File: config.mk
export PLATFORM = asap7
export DESIGN_NAME = crc8_framer
export DESIGN_NICKNAME = d
export VERILOG_FILES = /design/src/rtl/crc8_framer.sv
export SDC_FILE = /design/constraint.sdc
export NUM_CORES = 1
export LEC_CHECK = 0
export ABC_AREA = 1
export BUFFER_PORTS_ARGS = -buffer_cell BUFx2_ASAP7_75t_R
export CAP_MARGIN = 20
export CORE_MARGIN = 1.2
export CORE_UTILIZATION = 45
export CORNER = WC
export CTS_CLUSTER_SIZE = 28
export DETAILED_ROUTE_END_ITERATION = 10
export GPL_TIMING_DRIVEN = 0
export PLACE_DENSITY = 0.68
export SLEW_MARGIN = 15
export SYNTH_ARGS = -nofsm -noshare
export SYNTH_HDL_FRONTEND = slang
export SYNTH_SLANG_ARGS = --single-unit
File: constraint.sdc
# times in ps, capacitances in fF
create_clock -name clk_i -period 475 [get_ports clk_i]
set_input_delay 71.25 -clock clk_i [delete_from_list [all_inputs] [get_ports clk_i]]
set_output_delay 71.25 -clock clk_i [all_outputs]
set_load 0.5 [all_outputs]
File: src/rtl/crc8_framer.sv
// Byte-stream framer: forwards payload bytes unchanged and appends a CRC-8
// byte after each last-flagged payload byte, with valid/ready on both sides.
module crc8_framer #(
    parameter logic [7:0] POLYNOMIAL = 8'h07
) (
    input  logic       clk_i,
    input  logic       rst_ni,
    input  logic [7:0] s_data_i,
    input  logic       s_valid_i,
    input  logic       s_last_i,
    output logic       s_ready_o,
    output logic [7:0] m_data_o,
    output logic       m_valid_o,
    output logic       m_last_o,
    input  logic       m_ready_i,
    output logic [7:0] crc_o,
    output logic       crc_valid_o
);

    typedef enum logic {
        PAYLOAD = 1'b0,
        APPEND  = 1'b1
    } state_e;

    state_e     state_q, state_d;
    logic [7:0] crc_q, crc_d;
    logic [7:0] m_data_q, m_data_d;
    logic       m_valid_q, m_valid_d;
    logic       m_last_q, m_last_d;
    logic [7:0] crc_out_q, crc_out_d;
    logic       crc_vld_q, crc_vld_d;

    logic out_free;
    logic s_acc;

    // MSB-first, non-reflected fold of a whole byte into the running CRC.
    function automatic logic [7:0] crc_fold(input logic [7:0] crc, input logic [7:0] data);
        logic [7:0] c;
        c = crc ^ data;
        for (int i = 0; i < 8; i++) begin
            c = c[7] ? ({c[6:0], 1'b0} ^ POLYNOMIAL) : {c[6:0], 1'b0};
        end
        return c;
    endfunction

    assign out_free = !m_valid_q || m_ready_i;
    assign s_acc    = s_valid_i && s_ready_o;

    always_ff @(posedge clk_i) begin
        if (!rst_ni) begin
            state_q <= PAYLOAD;
        end else begin
            state_q <= state_d;
        end
    end

    always_comb begin
        state_d = state_q;
        case (state_q)
            PAYLOAD: if (s_acc && s_last_i) state_d = APPEND;
            APPEND:  if (out_free)          state_d = PAYLOAD;
            default:                        state_d = PAYLOAD;
        endcase
    end

    // s_ready_o is held low while reset is asserted so nothing is accepted then.
    always_comb begin
        s_ready_o = rst_ni && (state_q == PAYLOAD) && out_free;
        crc_d     = crc_q;
        m_data_d  = m_data_q;
        m_valid_d = m_valid_q;
        m_last_d  = m_last_q;
        crc_out_d = crc_out_q;
        crc_vld_d = 1'b0;
        if (out_free) begin
            m_valid_d = 1'b0;
        end
        case (state_q)
            PAYLOAD: begin
                if (s_acc) begin
                    m_data_d  = s_data_i;
                    m_valid_d = 1'b1;
                    m_last_d  = 1'b0;
                    crc_d     = crc_fold(crc_q, s_data_i);
                end
            end
            APPEND: begin
                if (out_free) begin
                    m_data_d  = crc_q;
                    m_valid_d = 1'b1;
                    m_last_d  = 1'b1;
                    crc_out_d = crc_q;
                    crc_vld_d = 1'b1;
                    crc_d     = 8'h00;
                end
            end
            default: ;
        endcase
    end

    always_ff @(posedge clk_i) begin
        if (!rst_ni) begin
            crc_q     <= 8'h00;
            m_data_q  <= 8'h00;
            m_valid_q <= 1'b0;
            m_last_q  <= 1'b0;
            crc_out_q <= 8'h00;
            crc_vld_q <= 1'b0;
        end else begin
            crc_q     <= crc_d;
            m_data_q  <= m_data_d;
            m_valid_q <= m_valid_d;
            m_last_q  <= m_last_d;
            crc_out_q <= crc_out_d;
            crc_vld_q <= crc_vld_d;
        end
    end

    assign m_data_o    = m_data_q;
    assign m_valid_o   = m_valid_q;
    assign m_last_o    = m_last_q;
    assign crc_o       = crc_out_q;
    assign crc_valid_o = crc_vld_q;

endmodule

# ---- After elaboration in Yosys (flattened, before gate mapping)
# Index checks and enable logic that the tools add are counted.
# Widths: inputs -> output; s select.
dict set report op_classes {
  n_eq_ne 2
  muxes 25
  bitwise_logic 10
  n_reduce_logical 9
}
# op n
set op_table {}
lappend op_table {{$mux 8} 4}
lappend op_table {{$pmux 8 s2} 2}
lappend op_table {{$mux 3} 8}
lappend op_table {{$not 3->3} 8}
lappend op_table {{$mux 1} 8}
lappend op_table {{$xor 8x8->8} 1}
lappend op_table {{$pmux 1 s2} 3}
lappend op_table {{$reduce_and 2->1} 3}
lappend op_table {{$logic_and 1x1->1} 4}
lappend op_table {{$ne 2x1->1 const B} 1}
lappend op_table {{$ne 2x2->1 const B} 1}
lappend op_table {{$logic_not 1->1} 1}
lappend op_table {{$logic_or 1x1->1} 1}
lappend op_table {{$not 1->1} 1}
dict set report word_totals {
  reg_bits 28
  inputBits 13
  word_cells 53
}

# ---- Depth between registers and ports, before layout
# Gate-level depths: netlist (run 1).
dict set report logic_depth {
  ltp_word 19
  depth_mapped 9
  mapped_depth_nobuf 8
}

# ---- Least setup slack after synthesis (run 1)
# OpenSTA, ideal clock, no wires.
dict set report synth_timing {
  kind {reg2reg}
  start {reg m_valid_q, in the netlist m_valid_o}
  end {reg m_data_q[6], in the netlist m_data_o[6]}
  setup_ps 30.0
  t_arrival_ps 357.1
  t_required_ps 445.0
  slack_ps 87.9
  stages_incl_launch_ff 10
  n_path_buf 2
  period_less_slack_ps 387.1
  path_cell_list {DFFHQNx1 NOR2x2 INVx2 AND3x1 BUFx6f AND2x6 NOR2x2 BUFx6f AO21x1 AOI21x1}
}
dict set report synth_via {
  elab_chain_cells 6
  elab_cells_between_ends 7
  classes_between {2 x eq/ne; 5 x reduce/logical}
}
# element line_no
set synth_lines {}
lappend synth_lines {{start: declaration} 28} ;# logic m_valid_q, m_valid_d;
lappend synth_lines {{start signal: assignment} 112} ;# m_valid_q <= m_valid_d;
lappend synth_lines {{$logic_not 1->1} 46} ;# assign out_free = !m_valid_q || m_ready_i;
lappend synth_lines {{$logic_or 1x1->1} 46}
lappend synth_lines {{$logic_and 1x1->1} 68} ;# s_ready_o = rst_ni && (state_q == PAYLOAD) && out_free;
lappend synth_lines {{net s_ready_o} 11} ;# output logic s_ready_o,
lappend synth_lines {{$logic_and 1x1->1} 47} ;# assign s_acc = s_valid_i && s_ready_o;
lappend synth_lines {{$ne 2x2->1 (no source line)} -}
lappend synth_lines {{$reduce_and 2->1 (no source line)} -}
lappend synth_lines {{end signal: assignment} 111} ;# m_data_q <= m_data_d;
lappend synth_lines {{end: declaration} 27} ;# logic [7:0] m_data_q, m_data_d;
# The timed path passes the listed nets, and every way through them passes these cells.
# A chain may end at the register's enable or synchronous reset.

# ---- Final worst setup path (run 1)
dict set report layout_timing {
  start {reg m_valid_q, in the netlist m_valid_o}
  end {reg m_data_q[5], in the netlist m_data_o[5]}
}
dict set report layout_via {
  elab_chain_cells 6
  elab_cells_between_ends 7
  classes_between {2 x eq/ne; 5 x reduce/logical}
}
# element line_no
set layout_lines {}
lappend layout_lines {{$logic_not 1->1 *} 46}
lappend layout_lines {{$logic_or 1x1->1 *} 46}
lappend layout_lines {{$logic_and 1x1->1} 68}
lappend layout_lines {{$logic_and 1x1->1} 47}
lappend layout_lines {{$ne 2x2->1 (no source line)} -}
lappend layout_lines {{$reduce_and 2->1 (no source line) *} -}
# Every way passes the cells marked *; elsewhere a longest branch is shown, timed or not.

==> parameters.txt, run 1 <==
Parameter                              Value

Routing
  Detail-routed net length per standard cell    1.45 um
  1st-pass router iterations    2
  Final wirelength    412 um
  Drt first-iter violations    14
  Avg Vias per Cell    5.75
  Via total after detailed routing    1633
  Residual antenna-violating net count after detailed routing    0
  Drc violations    0

Timing
  F_max    2.38 GHz
  Max-slew headroom at the worst pin    0.644
  Setup repair after global routing missed its margin    no
  Final number of setup-violating endpoints    0
  Min Hold Slack    28.3 ps
  Final period util    0.883
  Final Skew    8.17 ps
  Sum Neg Setup Slack    0 ps
  Slew at the pin closest to its max-slew limit    114 ps
  Fin. Hold Viols    0
  Minimum period implied by the final worst setup slack    420 ps
  Max-slew violation total from the final report    0

Logic synthesis
  Share of the yosys chip area belonging to registers    0.335
  Asr flop ratio synth    0
  Synthesis Warnings    1
  Synthesized area per cell    0.124 um2
  Count of cell types in the netlist    22
  Top post-synthesis cells by area    DFFHQNx1, AOI21x1, NAND2x1
  Yosys top cell area share    0.335
  Commonest cells in the netlist    INVx1, AOI21x1, DFFHQNx1
  Cells after synthesis    197
  Dominant synthesized flop cell    DFFHQNx1
  Cell type with the highest aggregate area in the netlist    DFFHQNx1
  Flops & latches, synth    28
  Post-synthesis instance area    24.4 um2
  Most common cell in the synthesized netlist    INVx1
  Net count after synthesis    210

Finish
  Fraction of final layout cells with drive strength greater than 1    0.358
  NumNets Final    246
  Number of inserted filler cells in the final layout    319
  Area taken by multi-input logic gates    13.9 um2
  Area growth, synth to finish    16.8%
  Ant diodes    0
  Reg area    8.16 um2
  Final standard cell count with taps included and fillers excluded    284

Clock network
  Number of H-tree levels    1
  Cts hold-fix bufs    0
  Total CTS buffers    3
  Reg clk slew, reported paths    72 ps
  Post-CTS setup buffers    0
  Post-cts gate resize count    0
  TritonCTS clock tree    built
  Clock sink count    28
  Clock Path Buffers    2
  Root buffer selected by CTS    BUFx2
  Clock latency at the later pin of the worst-skew pair    77 ps

Setup path
  Critical setup path kind    register to register
  Buffers and inverters on the worst path    3
  Crit Path Max Fanout    10
  Crit path arrival time    476 ps
  Largest incremental delay on the critical path    106 ps
  Critical path capture point type    register
  Critical Path RT    532 ps
  Slowest library cell on the worst path    DFFHQNx1
  Top delay family on crit path    simple AND/OR/NAND/NOR gates
  Setup crit start kind    register
  Worst-path cell chain    NOR2x2 > INVx2 > AND3x1 > BUFx6f > AND2x6 > NOR2x2 > BUFx6f > AO21x1 > AOI21x1

Global routing
  GRT Overall Usage    0.0559
  GR M2 Demand/Resource    0.127
  Gr ovfl total    0
  Number of global-route vias before repair    1564
  M4 routing resource usage after global routing    0.0109
  Wire length of the first global-routing pass    698 um
  Busiest layer in global routing    M2
  Pin count of the biggest net entering global routing    16
  M3 track demand over resource    0.109

Floorplanning
  Placement row count    26
  Die Wd    9.76 um
  Core Footprint    51.2 um2
  Initial core utilization    0.477
  IO Count    33
  Die extent in y    9.76 um
  Die footprint    95.3 um2

Status
  Result of the run    completed

Placement
  Detail Placement HPWL    332 um
  Buffers added on ports    31
  Weighted congestion at the end of routability-driven global placement    0.513
  Inst Count DP    280

Power
  Power density cells    4730 nW/um2
  IR Drop Worst-Case VDD    1480 uV
  P_leak    330 nW

Min path
  HP Class    input port to register

Run
  MaxCap Viol Count    0
cell type report:
cell class	instances	area share
Timing Repair Buffer	31	0.0792
Inverter	34	0.0542
Buffer	8	0.0271
Tap cell	52	0.0532
Sequential cell	28	0.286
Clock buffer	4	0.0118
Multi-Input combinational cell	127	0.488
cell usage in the layout, fill, tap and decap left out:
master / netlist / routed
BUFx4f: 1 / 2
OR3x1: 3 / 3
OAI21x1: 8 / 8
BUFx2: 5 / 39
AND3x1: 1 / 1
OAI22x1: 1 / 1
XNOR2x2: 4 / 4
XOR2x2: 11 / 11
AOI21x1: 28 / 28
NOR2x1: 9 / 9
BUFx6f: 2 / 2
OA21x2: 18 / 18
AND2x2: 2 / 2
NAND3x1: 2 / 2
NOR2x2: 2 / 2
DFFHQNx1: 28 / 28
INVx1: 32 / 32
NAND2x1: 21 / 21
INVx2: 1 / 1
INVx4: 1 / 1
AO21x1: 16 / 16
AND2x6: 1 / 1
where the power goes:
| part | internal [mW] | switching (mW) |
|---|---|---|
| combinational | 0.0214 | 0.0256 |
| sequential | 0.0603 | 0.00300 |
| clock | 0.00811 | 0.0161 |
stage by stage:
stage | total power, mW | util | worst slack [ps] | area [um2]
floorplan | 0.105 | - | 87.9 | 24.4
global placement | 0.113 | 0.551 | 67.7 | 28.2
detailed placement | 0.113 | 0.551 | 68.7 | 28.2
CTS | 0.136 | 0.557 | 54.9 | 28.5
global route | 0.140 | 0.557 | 36.1 | 28.5
finish | 0.135 | 0.557 | 55.5 | 28.5
final timing paths:
kind	startpoint	to	cells past startpoint	slack, ps
worst min-delay path	rst_ni	m_valid_o	2	28
worst max-delay path	m_valid_o	m_data_o[5]	9	55
worst min register to register	crc_o[0]	crc_o[0]	1	76
worst max register to register	m_valid_o	m_data_o[5]	9	55
cell families after synthesis:
logic type	count (synthesis)	share of synthesized area
AO/OA/AOI/OAI	71	0.311
buffers and inverters	42	0.0950
AND/OR/NAND/NOR	41	0.161
flip-flops	28	0.335
XOR/XNOR	15	0.0986
per-layer routing:
layer / part of all wire / routed length, um / vias to the layer above
M1: - / - / 696
M2: 0.45 / 184 / 874
M3: 0.46 / 191 / 44
M4: 0.039 / 16 / 19
M5: 0.049 / 20 / 0
M6: 0 / 0 / 0
M7: 0 / 0 / -
registers in the layout, summed over array words and instances (netlist names):
| signal | flops |
|---|---|
| crc_o | 8 |
| crc_q | 8 |
| crc_valid_o | 1 |
| m_valid_o | 1 |
| m_last_o | 1 |
| m_data_o | 8 |
| state_q | 1 |
Power figures use the tool's default switching activity.
==> run 2: changes to the inputs <==
--- a/config.mk
+++ b/config.mk
@@ -5,7 +5,6 @@
 export SDC_FILE = /design/constraint.sdc
 export NUM_CORES = 1
 export LEC_CHECK = 0
-export ABC_AREA = 1
 export BUFFER_PORTS_ARGS = -buffer_cell BUFx2_ASAP7_75t_R
 export CAP_MARGIN = 20
 export CORE_MARGIN = 1.2
==> constraint.sdc (replaced) <==
# times in ps, capacitances in fF
create_clock -name clk_i -period 440 [get_ports clk_i]
set_input_delay 66 -clock clk_i [delete_from_list [all_inputs] [get_ports clk_i]]
set_output_delay 66 -clock clk_i [all_outputs]
set_load 0.5 [all_outputs]
==> run 2 against run 1 <==
Effect of this change:
- routed wire length decreased by 1.2%
- synthesized cell count is 1.5% lower
- first-iteration DRC count rose to 3.5 times the previous value
- hold slack better by 20 ps
- largest power group unchanged
- highest routed layer unchanged
==> parameters.txt, run 2 <==
Parameter                              Value

Setup path
  Worst-path cell chain    BUFx2 > AND3x1 > BUFx2
  Worst R2R Start    crc_q[2]
  Critical setup path kind    register to output pin
  Slowest library cell on the worst path    DFFHQNx1
  Reg-to-reg setup timing slack    54 ps (-2 ps)
  Cell repeated most along the worst path    BUFx2
  Crit Path Max Fanout    19 (+9)
  Largest incremental delay on the critical path    95 ps (-10 ps)
  Critical Path RT    374 ps (-158 ps)
  Crit path arrival time    333 ps (-143 ps)
  Setup crit start kind    register
  Critical path capture point type    output pin
  Crit path launch    state_q

Finish
  NumNets Final    244 (-0.81%)
  Final standard cell count with taps included and fillers excluded    282 (-0.70%)
  Layout Cell Area excl Fill    28.1 um2 (-1.5%)
  Area growth, synth to finish    17.5%
  Share of the core filled with cells in the final layout    0.553 (-0.00416)
  Fraction of final layout cells with drive strength greater than 1    0.487 (+0.129)
  Ant diodes    0 (unchanged)
  Most common cell after layout, fill and taps aside    BUFx2
  Commonest non-fill, non-tap cells in the layout    BUFx2, DFFHQNx1, INVx1

Logic synthesis
  Yosys top cell area share    0.341 (+0.00694)
  Dominant synthesized flop cell    DFFHQNx1
  Most common cell in the synthesized netlist    DFFHQNx1
  Flops & latches, synth    28 (unchanged)
  Count of cell types in the netlist    26 (+18%)
  Top post-synthesis cells by area    DFFHQNx1, OA211x2, XNOR2x2
  Post-synthesis instance area    23.9 um2 (-2.0%)
  Cell type with the highest aggregate area in the netlist    DFFHQNx1
  Cells after synthesis    194 (-1.5%)
  Commonest cells in the netlist    DFFHQNx1, INVx1, BUFx2
  Share of the yosys chip area belonging to registers    0.341 (+0.00694)
  Asr flop ratio synth    0 (unchanged)
  Synthesized area per cell    0.123 um2 (-0.52%)
  Synthesis Warnings    1 (unchanged)
  Net count after synthesis    207 (-1.4%)

Power
  Overall power consumption    0.163 mW (+21%)
  Power density cells    5790 nW/um2 (+22%)
  IR Drop Worst-Case VDD    1590 uV (+7.5%)
  P_leak    344 nW (+4.2%)

Timing
  Slew at the pin closest to its max-slew limit    113 ps (-1.21 ps)
  Setup repair after global routing missed its margin    no
  F_max    2.51 GHz
  Minimum period implied by the final worst setup slack    399 ps
  Max-slew headroom at the worst pin    0.648 (+0.00379)
  Final period util    0.907
  Sum Neg Setup Slack    0 ps (unchanged)
  Final number of setup-violating endpoints    0 (unchanged)
  Max-slew violation total from the final report    0 (unchanged)
  Final Skew    7.88 ps (-0.289 ps)
  Fin. Hold Viols    0 (unchanged)

Floorplanning
  Die extent in y    9.69 um (-0.77%)
  Core Footprint    50.8 um2 (-0.74%)
  Die footprint    93.9 um2 (-1.5%)
  IO Count    33 (unchanged)
  Initial core utilization    0.471 (-0.00621)
  Placement row count    26 (unchanged)
  Die Wd    9.69 um (-0.77%)

Global routing
  Wire length of the first global-routing pass    682 um (-2.3%)
  Number of global-route vias before repair    1557 (-0.45%)
  Pin count of the biggest net entering global routing    16 (unchanged)
  GRT Overall Usage    0.0575 (+0.00160)
  Gr ovfl total    0 (unchanged)

Status
  Result of the run    completed

Routing
  Final wirelength    407 um (-1.2%)
  Avg Vias per Cell    5.62 (-2.3%)
  Drt first-iter violations    49 (+35)
  1st-pass router iterations    2 (unchanged)
  Drc violations    0 (unchanged)
  Via total after detailed routing    1585 (-2.9%)
  Detail-routed net length per standard cell    1.44 um (-0.51%)
  Residual antenna-violating net count after detailed routing    0 (unchanged)

Clock network
  Clock Path Buffers    2 (unchanged)
  Clock sink count    28 (unchanged)
  Root buffer selected by CTS    BUFx2
  Cts hold-fix bufs    0 (unchanged)
  Total CTS buffers    3 (unchanged)
  TritonCTS clock tree    built
  Reg clk slew, reported paths    74 ps (about the same)
  Number of H-tree levels    1 (unchanged)
  Post-cts gate resize count    0 (unchanged)
  Clock latency at the later pin of the worst-skew pair    77 ps (about the same)

Min path
  HP Class    input port to register
  Launch point of the worst hold path    m_ready_i

Placement
  Buffers added on ports    32 (+3.2%)
  Weighted congestion at the end of routability-driven global placement    0.492 (-4.0%)
  Total placed instance area    27.8 um2 (-1.5%)
  Detail Placement HPWL    311 um (-6.4%)
  Inst Count DP    278 (-0.71%)

Run
  MaxCap Viol Count    0 (unchanged)
-- run 2: cell type report --
type / instances / area, um2
fill: 304 / 22.7
multi-input combinational: 115 / 12.6
sequential: 28 / 8.16
timing repair buffer: 33 / 2.41
buffer: 25 / 1.92
tap: 52 / 1.52
inverter: 25 / 1.11
clock buffer: 4 / 0.335
-- run 2: logic make-up (layout without fill, tap and decap cells) --
logic type	after synthesis	count (layout)	share of synthesized area
buf+inv	51	87	0.130
compound gates	39	39	0.174
xor+xnor	21	21	0.142
flops	28	28	0.341
simple gates	55	55	0.212
-- run 2: power by group --
part	internal, mW	total, mW	switching, mW
clock network	0.00876	0.0263	0.0175
logic	0.0379	0.0630	0.0249
registers	0.0678	0.0734	0.00550
total	0.114	0.163	0.0479
-- run 2: timing repair --
item                       4_1_cts  5_1_grt
gates cloned                     0        0
setup buffers                    1        0
setup endpoints to repair        1        1
pin swaps                        0        0
-- run 2: worst paths after layout --
| check | to | cells past startpoint |
|---|---|---|
| setup / recovery | s_ready_o | 3 |
| hold / removal | crc_valid_o | 3 |
| hold reg to reg | crc_q[2] | 2 |
| setup reg to reg | crc_q[3] | 5 |
-- run 2: routing by layer --
layer / vias to the layer above / routed length (um) / track usage
M5: 0 / 25 / 0.0256
M3: 75 / 182 / 0.111
M2: 805 / 164 / 0.125
M1: 682 / - / -
M6: 0 / 0 / 0
M4: 23 / 34 / 0.0183
M7: - / 0 / 0
-- run 2: stage by stage --
stage | setup WS [ps] | hold slack (ps)
CTS | 0.0625 | 47.1
global placement | 64.5 | 115
global route | 18.1 | 45.3
finish | 40.8 | 48.4
floorplan | 74.2 | 95.5
detailed placement | 65.9 | 114
-- run 2: critical path, delay by kind of cell (launching register included) --
kind | cells | cell delay, ps
buffers and inverters | 2 | 105
DFF | 1 | 95
and+or+nand+nor | 1 | 55
==> run 3: changes to the inputs <==
--- a/config.mk
+++ b/config.mk
@@ -13,8 +13,10 @@
 export CTS_CLUSTER_SIZE = 28
 export DETAILED_ROUTE_END_ITERATION = 10
 export GPL_TIMING_DRIVEN = 0
-export PLACE_DENSITY = 0.68
+export PLACE_DENSITY = 0.7
+export REMOVE_ABC_BUFFERS = 1
 export SLEW_MARGIN = 15
 export SYNTH_ARGS = -nofsm -noshare
 export SYNTH_HDL_FRONTEND = slang
 export SYNTH_SLANG_ARGS = --single-unit
+export TNS_END_PERCENT = 30
==> constraint.sdc (replaced) <==
# times in ps, capacitances in fF
create_clock -name clk_i -period 320 [get_ports clk_i]
set_input_delay 48 -clock clk_i [delete_from_list [all_inputs] [get_ports clk_i]]
set_output_delay 48 -clock clk_i [all_outputs]
set_load 0.5 [all_outputs]
==> run 3 against run 2 <==
Effect of this change:
- the flow now finishes with violations (negative setup slack)
- sequential cell count unchanged
- core utilization grew 1.3 points
- final area grew 2.3%
- routed wire length up 3.9%
==> parameters.txt, run 3 (synthesis gave the netlist of run 2 again) <==
Parameter                              Value

Status
  Result of the run    finished, violations left
  Failing checks    negative setup slack

Global routing
  Busiest layer in global routing    M2
  GRT Overall Usage    0.0586 (+0.00109)
  GR M2 Demand/Resource    0.125 (+0.000702)
  M3 track demand over resource    0.116 (+0.00483)
  M4 routing resource usage after global routing    0.0125 (-0.00582)
  Wire length of the first global-routing pass    686 um (+0.59%)
  Pin count of the biggest net entering global routing    28 (+12)
  Number of global-route vias before repair    1564 (+0.45%)
  Gr ovfl total    0 (unchanged)

Finish
  Area growth, synth to finish    20.2%
  Commonest non-fill, non-tap cells in the layout    BUFx2, DFFHQNx1, INVx1
  Most common cell after layout, fill and taps aside    BUFx2
  Fraction of final layout cells with drive strength greater than 1    0.504 (+0.0174)
  NumNets Final    247 (+1.2%)
  Ant diodes    0 (unchanged)
  Final standard cell count with taps included and fillers excluded    284 (+0.71%)

Timing
  F_max    2.90 GHz
  Max-slew headroom at the worst pin    0.592 (-0.0560)
  Max-slew violation total from the final report    0 (unchanged)
  Fin. Hold Viols    0 (unchanged)
  Slew at the pin closest to its max-slew limit    131 ps (+17.9 ps)
  Final period util    1.08
  Final Skew    7.08 ps (-0.797 ps)
  Minimum period implied by the final worst setup slack    345 ps
  Setup repair after global routing missed its margin    yes
  Least setup slack across all paths after layout    -25.2 ps (-66.1 ps)
  Final number of setup-violating endpoints    11 (+11)

Routing
  Final wirelength    423 um (+3.9%)
  Wire length on M4    28 um (-18%)
  Residual antenna-violating net count after detailed routing    0 (unchanged)
  Avg Vias per Cell    5.79 (+3.0%)
  Wl on M2    158 um (-3.7%)
  Drt first-iter violations    15 (-69%)
  Via total after detailed routing    1644 (+3.7%)
  1st-pass router iterations    3 (+1)
  Detail-routed net length per standard cell    1.49 um (+3.2%)
  Wire length on M3    206 um (+13%)
  Drc violations    0 (unchanged)

Setup path
  Cell repeated most along the worst path    XNOR2x2
  Crit Path Max Fanout    2 (-17)
  Critical Path RT    378 ps (+4 ps)
  Crit path launch    crc_q[2]
  Reg-to-reg setup timing slack    -25 ps (-79 ps)
  Slowest library cell on the worst path    DFFHQNx1
  Top delay family on crit path    XOR/XNOR gates
  Worst-path cell chain    XOR2x2 > XNOR2x2 > XNOR2x2 > AND3x1 > OA21x2
  Worst R2R Start    crc_q[2]
  Critical setup path kind    register to register
  Critical path capture point type    register
  Setup crit start kind    register
  Largest incremental delay on the critical path    99 ps (+3 ps)
  Crit path arrival time    404 ps (+71 ps)
  Buffers and inverters on the worst path    0 (-2)

Min path
  Launch point of the worst hold path    rst_ni
  HP Class    input port to register

Placement
  Inst Count DP    252 (-9.4%)
  Pre-CTS worst setup slack    -185 ps (-251 ps)
  Buffers added on ports    32 (unchanged)
  Detail Placement HPWL    265 um (-15%)
  Weighted congestion at the end of routability-driven global placement    0.497 (+1.0%)

Floorplanning
  Placement row count    26 (unchanged)
  Die Wd    9.69 um (unchanged)
  Core Footprint    50.8 um2 (unchanged)
  Die extent in y    9.69 um (unchanged)
  IO Count    33 (unchanged)
  Die footprint    93.9 um2 (unchanged)
  Initial core utilization    0.471 (unchanged)

Clock network
  Clock latency at the later pin of the worst-skew pair    77 ps (about the same)
  Root buffer selected by CTS    BUFx2
  Cts hold-fix bufs    0 (unchanged)
  Number of H-tree levels    1 (unchanged)
  Clock Path Buffers    2 (unchanged)
  TritonCTS clock tree    built
  Clock sink count    28 (unchanged)
  Total CTS buffers    3 (unchanged)
  Reg clk slew, reported paths    71 ps (-2 ps)

Power
  IR Drop Worst-Case VDD    2440 uV (+53%)
  Overall power consumption    0.232 mW (+42%)
  Power density cells    8050 nW/um2 (+39%)
  P_leak    352 nW (+2.2%)

Run
  MaxCap Viol Count    0 (unchanged)
## run 3: repair_timing
item                                    4_1_cts  5_1_grt
gates resized for setup                      10        3
endpoints found under the setup margin       28       17
pin swaps                                     8        8
gates cloned                                  1        0
setup buffers                                27        1
## run 3: cell type report
class	count	area, um2
flip-flops and latches	28	8.18
repair buffers	60	4.86
well taps	52	1.52
clock buffers	3	0.219
inverters	25	1.11
fillers	269	22.0
multi-input cells	116	12.9
## run 3: final timing paths
| path | end | cells past startpoint |
|---|---|---|
| setup / recovery | crc_q[3] | 5 |
| hold / removal | crc_q[5] | 2 |
| setup reg to reg | crc_q[3] | 5 |
| hold reg to reg | crc_o[2] | 2 |
## run 3: through the flow
stage	instance area (um2)	utilization	hold slack, ps	TNS [ps]
2_1_floorplan	21.9	-	50.9	-2015
3_3_place_gp	25.8	0.507	114	-3245
3_5_place_dp	25.8	0.507	114	-3240
4_1_cts	28.6	0.563	31.2	-148
5_1_grt	28.8	0.566	30.8	-250
6_report	28.8	0.566	32.0	-149
## run 3: routing by layer
layer,share of wire,vias to the layer above
M6,0,0
M4,0.066,27
M7,0,-
M1,-,689
M3,0.49,70
M5,0.069,0
M2,0.37,858
## run 3: where the power goes
part           switching, mW  internal (mW)  total, mW
Sequential           0.00463         0.0932     0.0979
Combinational         0.0402         0.0618      0.102
Clock                 0.0237        0.00765     0.0313
Total                 0.0685          0.163      0.232
